`src/rtl/fir_pkg.sv`:
```
// Shared constants and state encoding for the FIR MAC read engine.
package fir_pkg;

   localparam int unsigned BLK_W   = 5;
   localparam int unsigned BADDR_W = 9;
   localparam int unsigned MEM_AW  = 14;
   localparam int unsigned DW      = 16;

   typedef enum logic [1:0] {
      IDLE  = 2'd0,
      RUN   = 2'd1,
      DRAIN = 2'd2,
      OUT   = 2'd3
   } fir_mac_state_t;

endpackage

```
`src/rtl/fir_coef_rf.sv`:
```
// NTAPS x DW coefficient register file: one synchronous write port and
// one combinational read port.
module fir_coef_rf
   import fir_pkg::*;
#(
   parameter int unsigned NTAPS = 16,
   parameter int unsigned DW    = fir_pkg::DW
) (
   input  logic                      CLK,
   input  logic                      reset,
   input  logic                      wr_en,
   input  logic [4:0]                wr_addr,
   input  logic [DW-1:0]             wr_data,
   input  logic [$clog2(NTAPS)-1:0]  rd_idx,
   output logic [DW-1:0]             rd_data_c
);

   localparam int unsigned IW = $clog2(NTAPS);

   logic [DW-1:0] coef_q [NTAPS];
   logic [DW-1:0] coef_d [NTAPS];

   // Out-of-range tap indices must not alias onto a real tap.
   always_comb begin
      coef_d = coef_q;
      if (wr_en && (32'(wr_addr) < NTAPS)) begin
         coef_d[wr_addr[IW-1:0]] = wr_data;
      end
   end

   always_ff @(posedge CLK or posedge reset) begin
      if (reset) begin
         coef_q <= '{default: '0};
      end else begin
         coef_q <= coef_d;
      end
   end

   assign rd_data_c = coef_q[rd_idx];

endmodule

```
`src/rtl/fir_mac_ctrl.sv`:
```
// FIR MAC engine: walks NTAPS samples newest-first out of one fir_imem block,
// multiply-accumulates against the local coefficient file, and hands off y.
module fir_mac_ctrl
   import fir_pkg::*;
#(
   parameter int unsigned NTAPS = 16,
   parameter int unsigned DW    = fir_pkg::DW,
   parameter int unsigned ACCW  = 40
) (
   input  logic                CLK,
   input  logic                reset,
   input  logic                start,
   input  logic [BLK_W-1:0]    blk,
   input  logic [BADDR_W-1:0]  head,
   input  logic                coef_we,
   input  logic [4:0]          coef_addr,
   input  logic [DW-1:0]       coef_data,
   output logic                mem_CEN,
   output logic                mem_WEN,
   output logic [MEM_AW-1:0]   mem_A,
   input  logic [DW-1:0]       mem_Q,
   output logic                busy,
   output logic [ACCW-1:0]     y,
   output logic                y_valid,
   input  logic                y_ready
);

   localparam int unsigned IW = $clog2(NTAPS);

   fir_mac_state_t       state_q, state_d;
   logic [BLK_W-1:0]     blk_q, blk_d;
   logic [BADDR_W-1:0]   head_q, head_d;
   logic [IW-1:0]        k_q, k_d;
   logic [IW-1:0]        kp_q, kp_d;
   logic                 v_q, v_d;
   logic                 cen_q, cen_d;
   logic [MEM_AW-1:0]    a_q, a_d;
   logic [ACCW-1:0]      acc_q, acc_d;
   logic                 busy_q, busy_d;
   logic                 y_valid_q, y_valid_d;

   logic                 coef_wr_en_c;
   logic [DW-1:0]        coef_rd_c;
   logic signed [2*DW-1:0] prod_c;
   logic [ACCW-1:0]      prod_ext_c;

   assign coef_wr_en_c = coef_we && (state_q == IDLE);

   // Read port indexed by the delayed tap index so the coefficient lines up with mem_Q.
   fir_coef_rf #(
      .NTAPS (NTAPS),
      .DW    (DW)
   ) u_coef_rf (
      .CLK       (CLK),
      .reset     (reset),
      .wr_en     (coef_wr_en_c),
      .wr_addr   (coef_addr),
      .wr_data   (coef_data),
      .rd_idx    (kp_q),
      .rd_data_c (coef_rd_c)
   );

   assign prod_c     = $signed(mem_Q) * $signed(coef_rd_c);
   assign prod_ext_c = ACCW'(prod_c);

   always_comb begin
      state_d = state_q;
      blk_d   = blk_q;
      head_d  = head_q;
      k_d     = k_q;
      kp_d    = k_q;
      v_d     = ~cen_q;
      cen_d   = cen_q;
      a_d     = a_q;
      acc_d   = acc_q;

      // v_q marks a cycle where mem_Q carries a tap issued two edges back.
      if (v_q) begin
         acc_d = acc_q + prod_ext_c;
      end

      case (state_q)
         IDLE: begin
            if (start) begin
               blk_d   = blk;
               head_d  = head;
               k_d     = '0;
               acc_d   = '0;
               cen_d   = 1'b0;
               a_d     = {blk, head};
               state_d = RUN;
            end
         end
         RUN: begin
            if (k_q == IW'(NTAPS - 1)) begin
               cen_d   = 1'b1;
               state_d = DRAIN;
            end else begin
               k_d = k_q + 1'b1;
               a_d = {blk_q, head_q - BADDR_W'(k_d)};
            end
         end
         DRAIN: begin
            state_d = OUT;
         end
         OUT: begin
            if (y_ready) begin
               state_d = IDLE;
            end
         end
         default: begin
            state_d = IDLE;
         end
      endcase

      busy_d    = (state_d != IDLE);
      y_valid_d = (state_d == OUT);
   end

   always_ff @(posedge CLK or posedge reset) begin
      if (reset) begin
         state_q   <= IDLE;
         blk_q     <= '0;
         head_q    <= '0;
         k_q       <= '0;
         kp_q      <= '0;
         v_q       <= 1'b0;
         cen_q     <= 1'b1;
         a_q       <= '0;
         acc_q     <= '0;
         busy_q    <= 1'b0;
         y_valid_q <= 1'b0;
      end else begin
         state_q   <= state_d;
         blk_q     <= blk_d;
         head_q    <= head_d;
         k_q       <= k_d;
         kp_q      <= kp_d;
         v_q       <= v_d;
         cen_q     <= cen_d;
         a_q       <= a_d;
         acc_q     <= acc_d;
         busy_q    <= busy_d;
         y_valid_q <= y_valid_d;
      end
   end

   assign mem_CEN = cen_q;
   assign mem_WEN = 1'b1;
   assign mem_A   = a_q;
   assign busy    = busy_q;
   assign y_valid = y_valid_q;
   assign y       = acc_q;

endmodule

```
`config.mk`:
```
export PLATFORM = ihp-sg13g2
export DESIGN_NAME = fir_mac_ctrl
export DESIGN_NICKNAME = d
export VERILOG_FILES = /design/src/rtl/fir_pkg.sv /design/src/rtl/fir_coef_rf.sv /design/src/rtl/fir_mac_ctrl.sv
export SDC_FILE = /design/constraint.sdc
export NUM_CORES = 1
export LEC_CHECK = 0
export BUFFER_PORTS_ARGS = -buffer_cell sg13g2_buf_4
export CORE_ASPECT_RATIO = 0.7
export CORE_MARGIN = 25
export CORE_UTILIZATION = 45
export DETAILED_ROUTE_END_ITERATION = 8
export PLACE_DENSITY_LB_ADDON = 0.15
export REMOVE_ABC_BUFFERS = 1
export SYNTH_ARGS = -nofsm -noshare
export SYNTH_HDL_FRONTEND = slang
export SYNTH_SLANG_ARGS = --single-unit
```
`constraint.sdc`:
```
create_clock -name CLK -period 6.45 [get_ports CLK]
set_input_delay 0.3225 -clock CLK [delete_from_list [all_inputs] [get_ports CLK]]
set_output_delay 0.3225 -clock CLK [all_outputs]
set_load 0.03 [all_outputs]
```
`ihp-sg13g2_excerpts/config.mk`:
```
# Excerpt of ihp-sg13g2/config.mk
# A value set with ?= is a default, which the design's own settings replace.
export DONT_USE_CELLS += \
sg13g2_lgcp_1 \
sg13g2_sighold \
sg13g2_slgcp_1 \
sg13g2_dfrbp_2
export MIN_ROUTING_LAYER    ?= Metal2
export MAX_ROUTING_LAYER    ?= Metal5
```
`ihp-sg13g2_excerpts/tech.lef`:
```
# Excerpt of ihp-sg13g2/lef/sg13g2_tech.lef
LAYER Metal2
  TYPE ROUTING ;
  DIRECTION VERTICAL ;
  PITCH 0.48 ;
  WIDTH 0.20 ;
END Metal2
LAYER Metal3
  TYPE ROUTING ;
  DIRECTION HORIZONTAL ;
  PITCH 0.42 ;
  WIDTH 0.20 ;
END Metal3
LAYER Metal4
  TYPE ROUTING ;
  DIRECTION VERTICAL ;
  PITCH 0.48 ;
  WIDTH 0.20 ;
END Metal4
LAYER Metal5
  TYPE ROUTING ;
  DIRECTION HORIZONTAL ;
  PITCH 0.42 ;
  WIDTH 0.20 ;
END Metal5
# Excerpt of ihp-sg13g2/lef/sg13g2_stdcell.lef
SITE CoreSite
  CLASS CORE ;
  SIZE 0.48 BY 3.78 ;
END CoreSite
```
`ihp-sg13g2_excerpts/setRC.tcl`:
```
# Excerpt of ihp-sg13g2/setRC.tcl
# kohm/um and pF/um, for estimates until the routed wires are extracted.
set_layer_rc -layer Metal2 -resistance 2.53519E-03 -capacitance 1.69121E-04
set_layer_rc -layer Metal3 -resistance 1.54329E-03 -capacitance 1.82832E-04
set_layer_rc -layer Metal4 -resistance 6.31424E-04 -capacitance 1.66454E-04
set_layer_rc -layer Metal5 -resistance 6.84051E-04 -capacitance 8.57431E-05
set_wire_rc -signal -resistance 2.07259E-03 -capacitance 1.73072E-04
set_wire_rc -clock -resistance 2.48603E-03 -capacitance 1.44812E-04
```
`ihp-sg13g2_excerpts/cells.lib`:
```
/* An excerpt, not the whole library; the values are those that the flow read. It holds, for a
   selection of cell families, the type with the most instances after synthesis. Some cells of the
   worst setup path after synthesis are included. Some of that path's arcs have their delay table,
   with only the index points near the path's slews and loads. Where several tables fit an arc's
   edges, the slowest sets its delay; tables that set no delay on this path are left out. Further
   tables are examples, with their first few index points only. Everything else is left out. */
/* ihp-sg13g2/lib/sg13g2_stdcell_typ_1p20V_25C.lib */
library (sg13g2_stdcell_typ_1p20V_25C) {
  delay_model : table_lookup;
  capacitive_load_unit (1,pf);
  leakage_power_unit : "1pW";
  time_unit : "1ns";
  voltage_unit : "1V";
  input_threshold_pct_fall : 50;
  input_threshold_pct_rise : 50;
  nom_temperature : 25;
  nom_voltage : 1.2;
  output_threshold_pct_fall : 50;
  output_threshold_pct_rise : 50;
  slew_lower_threshold_pct_fall : 20;
  slew_lower_threshold_pct_rise : 20;
  slew_upper_threshold_pct_fall : 80;
  slew_upper_threshold_pct_rise : 80;
  operating_conditions (sg13g2_stdcell_typ_1p20V_25C) {
    process : 1;
    temperature : 25;
    voltage : 1.2;
  }
  power_lut_template (POWER_7x7ds1) {
    variable_1 : input_transition_time;
    variable_2 : total_output_net_capacitance;
  }
  lu_table_template (TIMING_DELAY_7x7ds1) {
    variable_1 : input_net_transition;
    variable_2 : total_output_net_capacitance;
  }
  cell (sg13g2_a22oi_1) {
    area : 10.8486;
    pin (Y) {
      direction : "output";
      function : "!((A1*A2)+(B1*B2))";
      timing () {
        related_pin : "B1";
        timing_sense : negative_unate;
        timing_type : combinational;
        when : "(A1 * !A2)";
        cell_fall (TIMING_DELAY_7x7ds1) {
          index_1 ("0.0186, 0.0966");
          index_2 ("0.001, 0.0234, 0.039");
          values ( \
            "0.0392895, 0.132523, 0.196442", \
            "0.0650739, 0.169775, 0.234439" \
          );
        }
      }
    }
    pin (A1) {
      direction : "input";
      capacitance : 0.00310361;
    }
    pin (A2) {
      direction : "input";
      capacitance : 0.00309569;
    }
    pin (B1) {
      direction : "input";
      capacitance : 0.00303787;
    }
    pin (B2) {
      direction : "input";
      capacitance : 0.00301539;
    }
  }
  cell (sg13g2_buf_8) {
    area : 23.5872;
    pin (X) {
      direction : "output";
      function : "A";
      timing () {
        related_pin : "A";
        timing_sense : positive_unate;
        timing_type : combinational;
        cell_rise (TIMING_DELAY_7x7ds1) {
          index_1 ("0.0186, 0.0966, 0.174, 0.3294");
          index_2 ("0.001, 0.1872");
          values ( \
            "0.0558704, 0.128711", \
            "0.0936785, 0.167695", \
            "0.118276, 0.194256", \
            "0.153844, 0.234287" \
          );
        }
      }
    }
    pin (A) {
      direction : "input";
      capacitance : 0.00856578;
    }
  }
  cell (sg13g2_mux2_1) {
    area : 18.144;
    cell_leakage_power : 246.339;
    pin (X) {
      direction : "output";
      function : "(!S*A0)+(S*A1)";
      internal_power () {
        related_pin : "S";
        rise_power (POWER_7x7ds1) {
          index_1 ("0.0186, 0.0966, 0.174");
          index_2 ("0.001, 0.0234");
          values ( \
            "0.00907677, 0.00945737", \
            "0.00898543, 0.00934673", \
            "0.00895423, 0.00924473" \
          );
        }
      }
    }
    pin (A0) {
      direction : "input";
      capacitance : 0.00278055;
    }
    pin (A1) {
      direction : "input";
      capacitance : 0.00288461;
    }
    pin (S) {
      direction : "input";
      capacitance : 0.00505031;
    }
  }
  cell (sg13g2_nand2_1) {
    area : 7.2576;
    cell_leakage_power : 81.2456;
    pin (Y) {
      direction : "output";
      function : "!(A*B)";
    }
    pin (A) {
      direction : "input";
      capacitance : 0.00288593;
    }
    pin (B) {
      direction : "input";
      capacitance : 0.00297812;
    }
  }
  cell (sg13g2_nand2b_1) {
    area : 9.072;
    pin (Y) {
      direction : "output";
      function : "!(!A_N*B)";
      timing () {
        related_pin : "A_N";
        timing_sense : positive_unate;
        timing_type : combinational;
        cell_fall (TIMING_DELAY_7x7ds1) {
          index_1 ("0.0966, 0.174, 0.3294");
          index_2 ("0.001, 0.0234");
          values ( \
            "0.0948581, 0.191487", \
            "0.11484, 0.211766", \
            "0.142651, 0.240671" \
          );
        }
      }
    }
    pin (A_N) {
      direction : "input";
      capacitance : 0.00224218;
    }
    pin (B) {
      direction : "input";
      capacitance : 0.00302537;
    }
  }
  cell (sg13g2_nor2_1) {
    area : 7.2576;
    cell_leakage_power : 82.9235;
    pin (Y) {
      direction : "output";
      function : "!(A+B)";
    }
    pin (A) {
      direction : "input";
      capacitance : 0.00304068;
    }
    pin (B) {
      direction : "input";
      capacitance : 0.00291906;
    }
  }
  cell (sg13g2_o21ai_1) {
    area : 9.072;
    pin (Y) {
      direction : "output";
      function : "!((A1+A2)*B1)";
      timing () {
        related_pin : "A2";
        timing_sense : negative_unate;
        timing_type : combinational;
        cell_rise (TIMING_DELAY_7x7ds1) {
          index_1 ("0.0186, 0.0966");
          index_2 ("0.001, 0.0234, 0.039");
          values ( \
            "0.0584838, 0.216364, 0.323736", \
            "0.0878974, 0.251992, 0.359716" \
          );
        }
      }
    }
    pin (A1) {
      direction : "input";
      capacitance : 0.00337155;
    }
    pin (A2) {
      direction : "input";
      capacitance : 0.0033406;
    }
    pin (B1) {
      direction : "input";
      capacitance : 0.00320963;
    }
  }
  cell (sg13g2_or3_1) {
    area : 12.7008;
    pin (X) {
      direction : "output";
      function : "(A+B+C)";
      timing () {
        related_pin : "C";
        timing_sense : positive_unate;
        timing_type : combinational;
        cell_fall (TIMING_DELAY_7x7ds1) {
          index_1 ("0.0186, 0.0966, 0.174");
          index_2 ("0.001, 0.0234");
          values ( \
            "0.11264, 0.18736", \
            "0.141305, 0.216676", \
            "0.164365, 0.241043" \
          );
        }
      }
    }
    pin (A) {
      direction : "input";
      capacitance : 0.00259423;
    }
    pin (B) {
      direction : "input";
      capacitance : 0.00252763;
    }
    pin (C) {
      direction : "input";
      capacitance : 0.00240308;
    }
  }
  cell (sg13g2_xnor2_1) {
    area : 14.5152;
    cell_leakage_power : 194.767;
    pin (Y) {
      direction : "output";
      function : "!(A^B)";
    }
    pin (A) {
      direction : "input";
      capacitance : 0.00562179;
    }
    pin (B) {
      direction : "input";
      capacitance : 0.00508831;
    }
  }
}
```
# Word level (Yosys, flattened, before mapping)
# Index checks and enable logic that the tools add are counted.
# word_totals
register_bits	338
inputBits	56
out_inout_bits	58
word_cells	77
# op_classes
n_addsub	3
n_mul	1
magnitude_cmp	4
n_eq_ne	8
n_mux	22
bitwise_logic	3
reduce_logical	9
# ops
operator	count
bitwise mux 256 bit	1
two-way mux 40 bit	3
binary-select mux 16 bit (select 4 bit)	1
demux 16 bit (select 4 bit)	1
two-way mux 16 bit	3
adder 40 bit	1
multiplier 16 x 16 -> 32 bit	1
two-way mux 14 bit	2
one-hot mux 14 bit (2 select lines)	1
>= comparator 5 bit, second input constant	2
inverter 4 -> 5 bit	2
subtractor 9 x 4 -> 9 bit	1
two-way mux 4 bit	2
one-hot mux 2 bit (4 select lines)	1
one-hot mux 4 bit (2 select lines)	1
== test 2 bit, second input constant	3
two-way mux 2 bit	3
inequality test 2 bit, second input constant	3
AND reduction 3 bit	2
less-than comparator 5 x 1 -> 1 bit, second input constant	1
less-than comparator 5 bit, second input constant	1
adder 4 x 1 -> 4 bit, second input constant	1
== test 4 bit, second input constant	1
nonzero test 2 bit	2
other kinds (7)	10

# Longest topological paths before layout
# depth
ltp_word	9
mapped_depth	56
depth_no_buf	38

# Hierarchy
# A second synthesis with hierarchy kept.
# hier_totals
hier_cells	4018
hier_area_um2	58130.8
# by_module_without_submodules
mod	n_inst	cells_per_inst	area_each_um2	seq_area_each_um2
fir_mac_ctrl	1	3276	36284.8	4017.1
fir_coef_rf	1	742	21846.0	12541.1

# Least setup slack after synthesis
# Ideal clock, no wire load.
# synth_path
path_kind	register to register
start	register kp_q[2]
end	register acc_q[32], in the netlist y[32]
setup_time_ps	125
arrival_ps	5701
t_required_ps	6325
setup_slack_ps	625
path_stages_with_launch	52
n_path_buf	13
period_less_slack_ps	5825
path_cell_list	dfrbpq_1 > buf_16 > buf_16 > buf_16 > mux2_1 > nor2_1 > nor4_2 > buf_8 > mux2_2 > buf_8 > buf_2 > a22oi_1 > a21oi_1 > and3_1 > buf_1 > xnor2_1 > a21oi_1 > or3_1 > [16 not listed] > a21o_2 > nand3b_1 > a221oi_1 > o21ai_1 > a21oi_2 > o21ai_1 > a22oi_1 > o21ai_1 > a221oi_1 > nor3_1 > o21ai_1 > a221oi_1 > nand2b_1 > o21ai_1 > buf_4 > mux2_1 > or3_1 > a21oi_2
# synth_between
elab_chain_cells	9
# synth_lines
item	line	source
start, declared	fir_mac_ctrl.sv:34	logic [IW-1:0] kp_q, kp_d;
start signal, assigned	fir_mac_ctrl.sv:138	kp_q <= kp_d;
inverter 4 -> 5 bit (not written as such) (*)	fir_coef_rf.sv:39	assign rd_data_c = coef_q[rd_idx];
binary-select mux 16 bit (select 4 bit) (*)	fir_coef_rf.sv:39	
two-way mux 16 bit (not written as such) (*) (2 in a row)	fir_coef_rf.sv:39	
multiplier 16 x 16 -> 32 bit (*)	fir_mac_ctrl.sv:63	assign prod_c = $signed(mem_Q) * $signed(coef_rd_c);
adder 40 bit (*)	fir_mac_ctrl.sv:79	acc_d = acc_q + prod_ext_c;
two-way mux 40 bit (*)	fir_mac_ctrl.sv:78	if (v_q) begin
two-way mux 40 bit	fir_mac_ctrl.sv:84	if (start) begin
two-way mux 40 bit (*)	fir_mac_ctrl.sv:82	case (state_q)
net acc_d[32]	fir_mac_ctrl.sv:38	logic [ACCW-1:0] acc_q, acc_d;
end signal, assigned	fir_mac_ctrl.sv:130	acc_q <= '0;
end signal, assigned	fir_mac_ctrl.sv:142	acc_q <= acc_d;
end, declared	fir_mac_ctrl.sv:38	
# Mark *: on every way through the listed nets, which the timed path passes. The rest lies on a longest branch. The select of a mux whose other input is x is not followed.
# A chain may end at the register's enable or synchronous reset.

# Worst setup path in the final report
# layout_path
start	register kp_q[1]
end	register acc_q[14], in the netlist y[14]
# Same word-level chain as after synthesis.

# The excerpt's cells in the synthesized netlist
# synth_cells_by_type
lib_cell	count	area_um2
xnor2_1	466	6764.1
nor2_1	424	3077.2
nand2_1	416	3019.2
mux2_1	402	7293.9
o21ai_1	365	3311.3
a22oi_1	93	1008.9
nand2b_1	75	680.4
buf_8	33	778.4
or3_1	21	266.7
types not in the excerpt (33)	2005	34047.2
total	4300	60247.3

# Slew, load and delay along the worst setup path after synthesis
# Ideal clock, no wire load.
# synth_launch
path_kind	register to register
launch_clock_arrival_ns	0.0000
# synth_arcs
lib_cell	arc	edges	input_slew_ns	fanout	load_cap_pF	arc_delay_ns
dfrbpq_1	CLK->Q	rise->fall	0.0000	1	0.0168	0.1839
buf_16	A->X	fall->fall	0.0597	6	0.0322	0.0882
buf_16	A->X	fall->fall	0.0234	10	0.0596	0.0758
buf_16	A->X	fall->fall	0.0272	10	0.0523	0.0764
mux2_1	S->X	fall->rise	0.0260	1	0.0030	0.1249
nor2_1	B->Y	rise->fall	0.0325	1	0.0058	0.0378
nor4_2	A->Y	fall->rise	0.0310	3	0.0149	0.1985
buf_8	A->X	rise->rise	0.1851	10	0.0321	0.1336
mux2_2	A1->X	rise->rise	0.0369	1	0.0087	0.1069
buf_8	A->X	rise->rise	0.0403	6	0.0182	0.0731
buf_2	A->X	rise->rise	0.0236	10	0.0306	0.1038
a22oi_1	B1->Y	rise->fall	0.0726	1	0.0028	0.0653
[28 not listed]	--	--	--	--	--	--
a22oi_1	A2->Y	fall->rise	0.0447	2	0.0092	0.1197
o21ai_1	A2->Y	rise->fall	0.1210	3	0.0089	0.1058
a221oi_1	C1->Y	fall->rise	0.0739	2	0.0065	0.1225
nor3_1	B->Y	rise->fall	0.1500	2	0.0060	0.0845
o21ai_1	A2->Y	fall->rise	0.0628	2	0.0057	0.1088
a221oi_1	B2->Y	rise->fall	0.0975	2	0.0073	0.1089
nand2b_1	A_N->Y	fall->fall	0.1131	1	0.0031	0.1083
o21ai_1	B1->Y	fall->rise	0.0509	1	0.0039	0.0470
buf_4	A->X	rise->rise	0.0800	4	0.0204	0.1197
mux2_1	S->X	rise->fall	0.0398	2	0.0055	0.1608
or3_1	C->X	fall->fall	0.0427	1	0.0060	0.1382
a21oi_2	A2->Y	fall->rise	0.0437	1	0.0014	0.0611
# synth_path_end
arrival_ns	5.7007
t_required_ns	6.3253
setup_slack_ns	0.6246

==> metrics <==
Mapped Cells=roughly 4,300; Yosys cell types=42; Placement Setup Slack=-0.1973 ns; # hold bufs at CTS=0; Final nets=roughly 5,100; Worst Skew=approximately 0.023 ns; Final Routed Wirelength=roughly 150,000 um; Fmax achieved=approximately 150 MHz; sequential fraction of the synthesis area=0.2748; final hold violations=0; post-route setup TNS=-0.3810 ns; core area=approximately 130,000 um2; Crit-path slowest cell=a221oi_1; Tap Cells=0; CTS tree=built; RD Place Congestion=0.5270; Routed wire per std cell=28.79 um; Synth Register Bits=338; share of cells above drive strength 1=0.09112; CP Max Fanout=8; gr ovfl total=0; TritonCTS buffer count=52; chip height=about 360 um; Root Buffer=buf_16; Final HPWL DP=118,300 um; Tmin final=6.602 ns; die area=173,600 um2; CTS max path bufs=3; endpoint type of the worst setup path=flip-flop; Worst-Margin Slew=approximately 0.55 ns; number of global-route vias before repair=about 32,000; Antenna Diode Count=0; Max Cap Violations=0; Mapped Area=60,250 um2; syn avg cell area=14.01 um2; Starting Density=0.4561; ratio of final minimum period to clock period=1.024; initial antenna violation count=0; drt first pass iters=5; Rows=80; Worst Path Required=6.62 ns; Worst Path Arrival=6.77 ns; # setup viols final=8; GRT Total Usage=0.1060; RSZ-0062 raised after global routing=true; CTS clock-pin slew for the worst setup and hold paths=0.03 ns; filler instances=roughly 7,600; Worst slew margin=0.7812; number of routed nets with antenna violations=0; global-route wire length before repair=between 200,000 and 250,000 um; max-fanout violation count=0; Crit path largest cell delay=roughly 0.28 ns; die width=around 490 um; DRT iter0 DRCs=roughly 1,500; Ports=114; status=complete, but fails checks; via/cell ratio=6.194; most numerous cell on the critical path=buf_1; Area Overhead vs Synth=14.99%; Layout Cells excl Fill=5,059; DR vias=around 31,000; failing checks=setup timing; largest net degree at the start of global routing=9; yosys warns=1; Min-Delay Path Class=input pin to flip-flop; DRC viols=0; Slew Viols, Final=0; Inst Count DP=approximately 4,900; Worst-Skew Late Latency=0.30 ns; CP Launch Type=flip-flop; clk sink count=around 340; final worst setup slack=-0.1522 ns; Worst Setup Path Type=flip-flop to flip-flop; H-tree level count=3; hold path depth=3; port bufs=112; Min Hold Slack=0.2079 ns; Reg2Reg Depth=66
-- Yosys cell counts (all sizes together) --
cell type,n,area (um2)
nand4,35,381.0
nor4,32,500.8
or2,54,489.9
nand3b,18,228.6
xnor2,466,6764
nor2b,53,480.8
a22oi,93,1009
xor2,140,2032
a21o,105,1335
inv,117,644.1
buf,488,4659
nor2,428,3121
or4,16,232.2
nand3,85,771.1
mux2,404,7334
and2,115,1043
or3,22,281.2
tiehi,1,7.258
and4,22,319.3
o21ai,365,3311
and3,32,406.4
mux4,27,1029
nor3,58,562.5
nand2b,76,694.9
dfrbpq,338,16560
nand2,419,3052
a21oi,231,2128
a221oi,60,870.9
-- sequential cells by signal, indices dropped and copies added, names as in the netlist --
| signal | flops |
|---|---|
| head_q | 9 |
| kp_q | 4 |
| busy | 1 |
| mem_CEN | 1 |
| y_valid | 1 |
| v_q | 1 |
| k_q | 4 |
| mem_A | 14 |
| state_q | 2 |
| blk_q | 5 |
| y | 40 |
| u_coef_rf.coef_q | 256 |
-- layout by cell type, fill, tap and decap left out, types with 51 or more instances in the layout --
cell type	netlist	routed
buf_1	347	897
xnor2_1	466	466
nor2_1	424	411
nand2_1	416	407
mux2_1	402	396
o21ai_1	365	365
dfrbpq_1	338	335
a21oi_1	225	211
buf_4	37	146
xor2_1	140	140
inv_1	113	113
and2_1	115	112
a21o_1	104	103
buf_2	66	98
a22oi_1	93	93
nand3_1	85	85
nand2b_1	75	72
buf_16	5	62
a221oi_1	60	60
or2_1	54	52
nor2b_1	53	51
-- routing by layer --
layer | vias to the layer above | global-route usage | wire length (um)
Metal1 | 16258 | - | -
Metal4 | 47 | 0.0007669 | 3144
Metal2 | 14463 | 0.2067 | 62990
Metal5 | - | 0.001365 | 739
Metal3 | 568 | 0.2128 | 78770
-- kinds of logic after synthesis --
group,synth area share
xor gates and xnor gates,0.1460
AOI/OAI and AO/OA,0.1437
and+or+nand+nor,0.2086
muxes,0.1388
buffers and inverters,0.08803
other,0.0001205
DFF,0.2748
-- final timing paths --
check                                    start                                to  slack, ns
setup / recovery             kp_q[1]$_DFF_PP0_                   y[14]$_DFF_PP0_      -0.15
hold / removal                         head[8]             head_q[8]$_DFFE_PP0P_       0.21
setup reg to reg             kp_q[1]$_DFF_PP0_                   y[14]$_DFF_PP0_      -0.15
hold reg to reg            mem_CEN$_DFFE_PP1P_                     v_q$_DFF_PP0_       0.22
max in group asynchronous                reset  u_coef_rf.coef_q[97]$_DFFE_PP0P_       4.31
min in group asynchronous                reset   u_coef_rf.coef_q[0]$_DFFE_PP0P_       0.32
-- worst max-delay path, delay by kind of cell (launching register included) --
kind                   cells  cell delay [ns]
AO/OA/AOI/OAI              8             1.14
XOR/XNOR                   5             0.76
buffers and inverters     40             2.97
flip-flops                 1             0.21
multiplexers               1             0.16
AND/OR/NAND/NOR           12             1.21
-- layout make-up --
class | count | area [um2] | share of cell area
multi-input cells | 3356 | 38700 | 0.5586
flip-flops and latches | 338 | 16560 | 0.2391
repair buffers | 1189 | 10740 | 0.1550
clock buffers | 58 | 2631 | 0.03797
inverters | 117 | 644.1 | 0.009297
tie cells | 1 | 7.258 | 0.0001048
-- per-stage QoR --
stage	area, um2	utilization
floorplan	55590	-
global placement	65050	0.4925
detailed placement	65060	0.4925
CTS	68110	0.5156
global route	69280	0.5245
finish	69280	0.5245
-- what timing repair did --
| action | 4_1_cts | 5_1_grt |
|---|---|---|
| pin swaps | 18 | 127 |
| setup buffers | 47 | 114 |
| gates resized for setup | 12 | 89 |
| endpoints found under the setup margin | 10 | 15 |
Power is left out: the tool's default activity adds up to more than one toggle a clock period on the data nets, which glitch-free logic cannot reach.
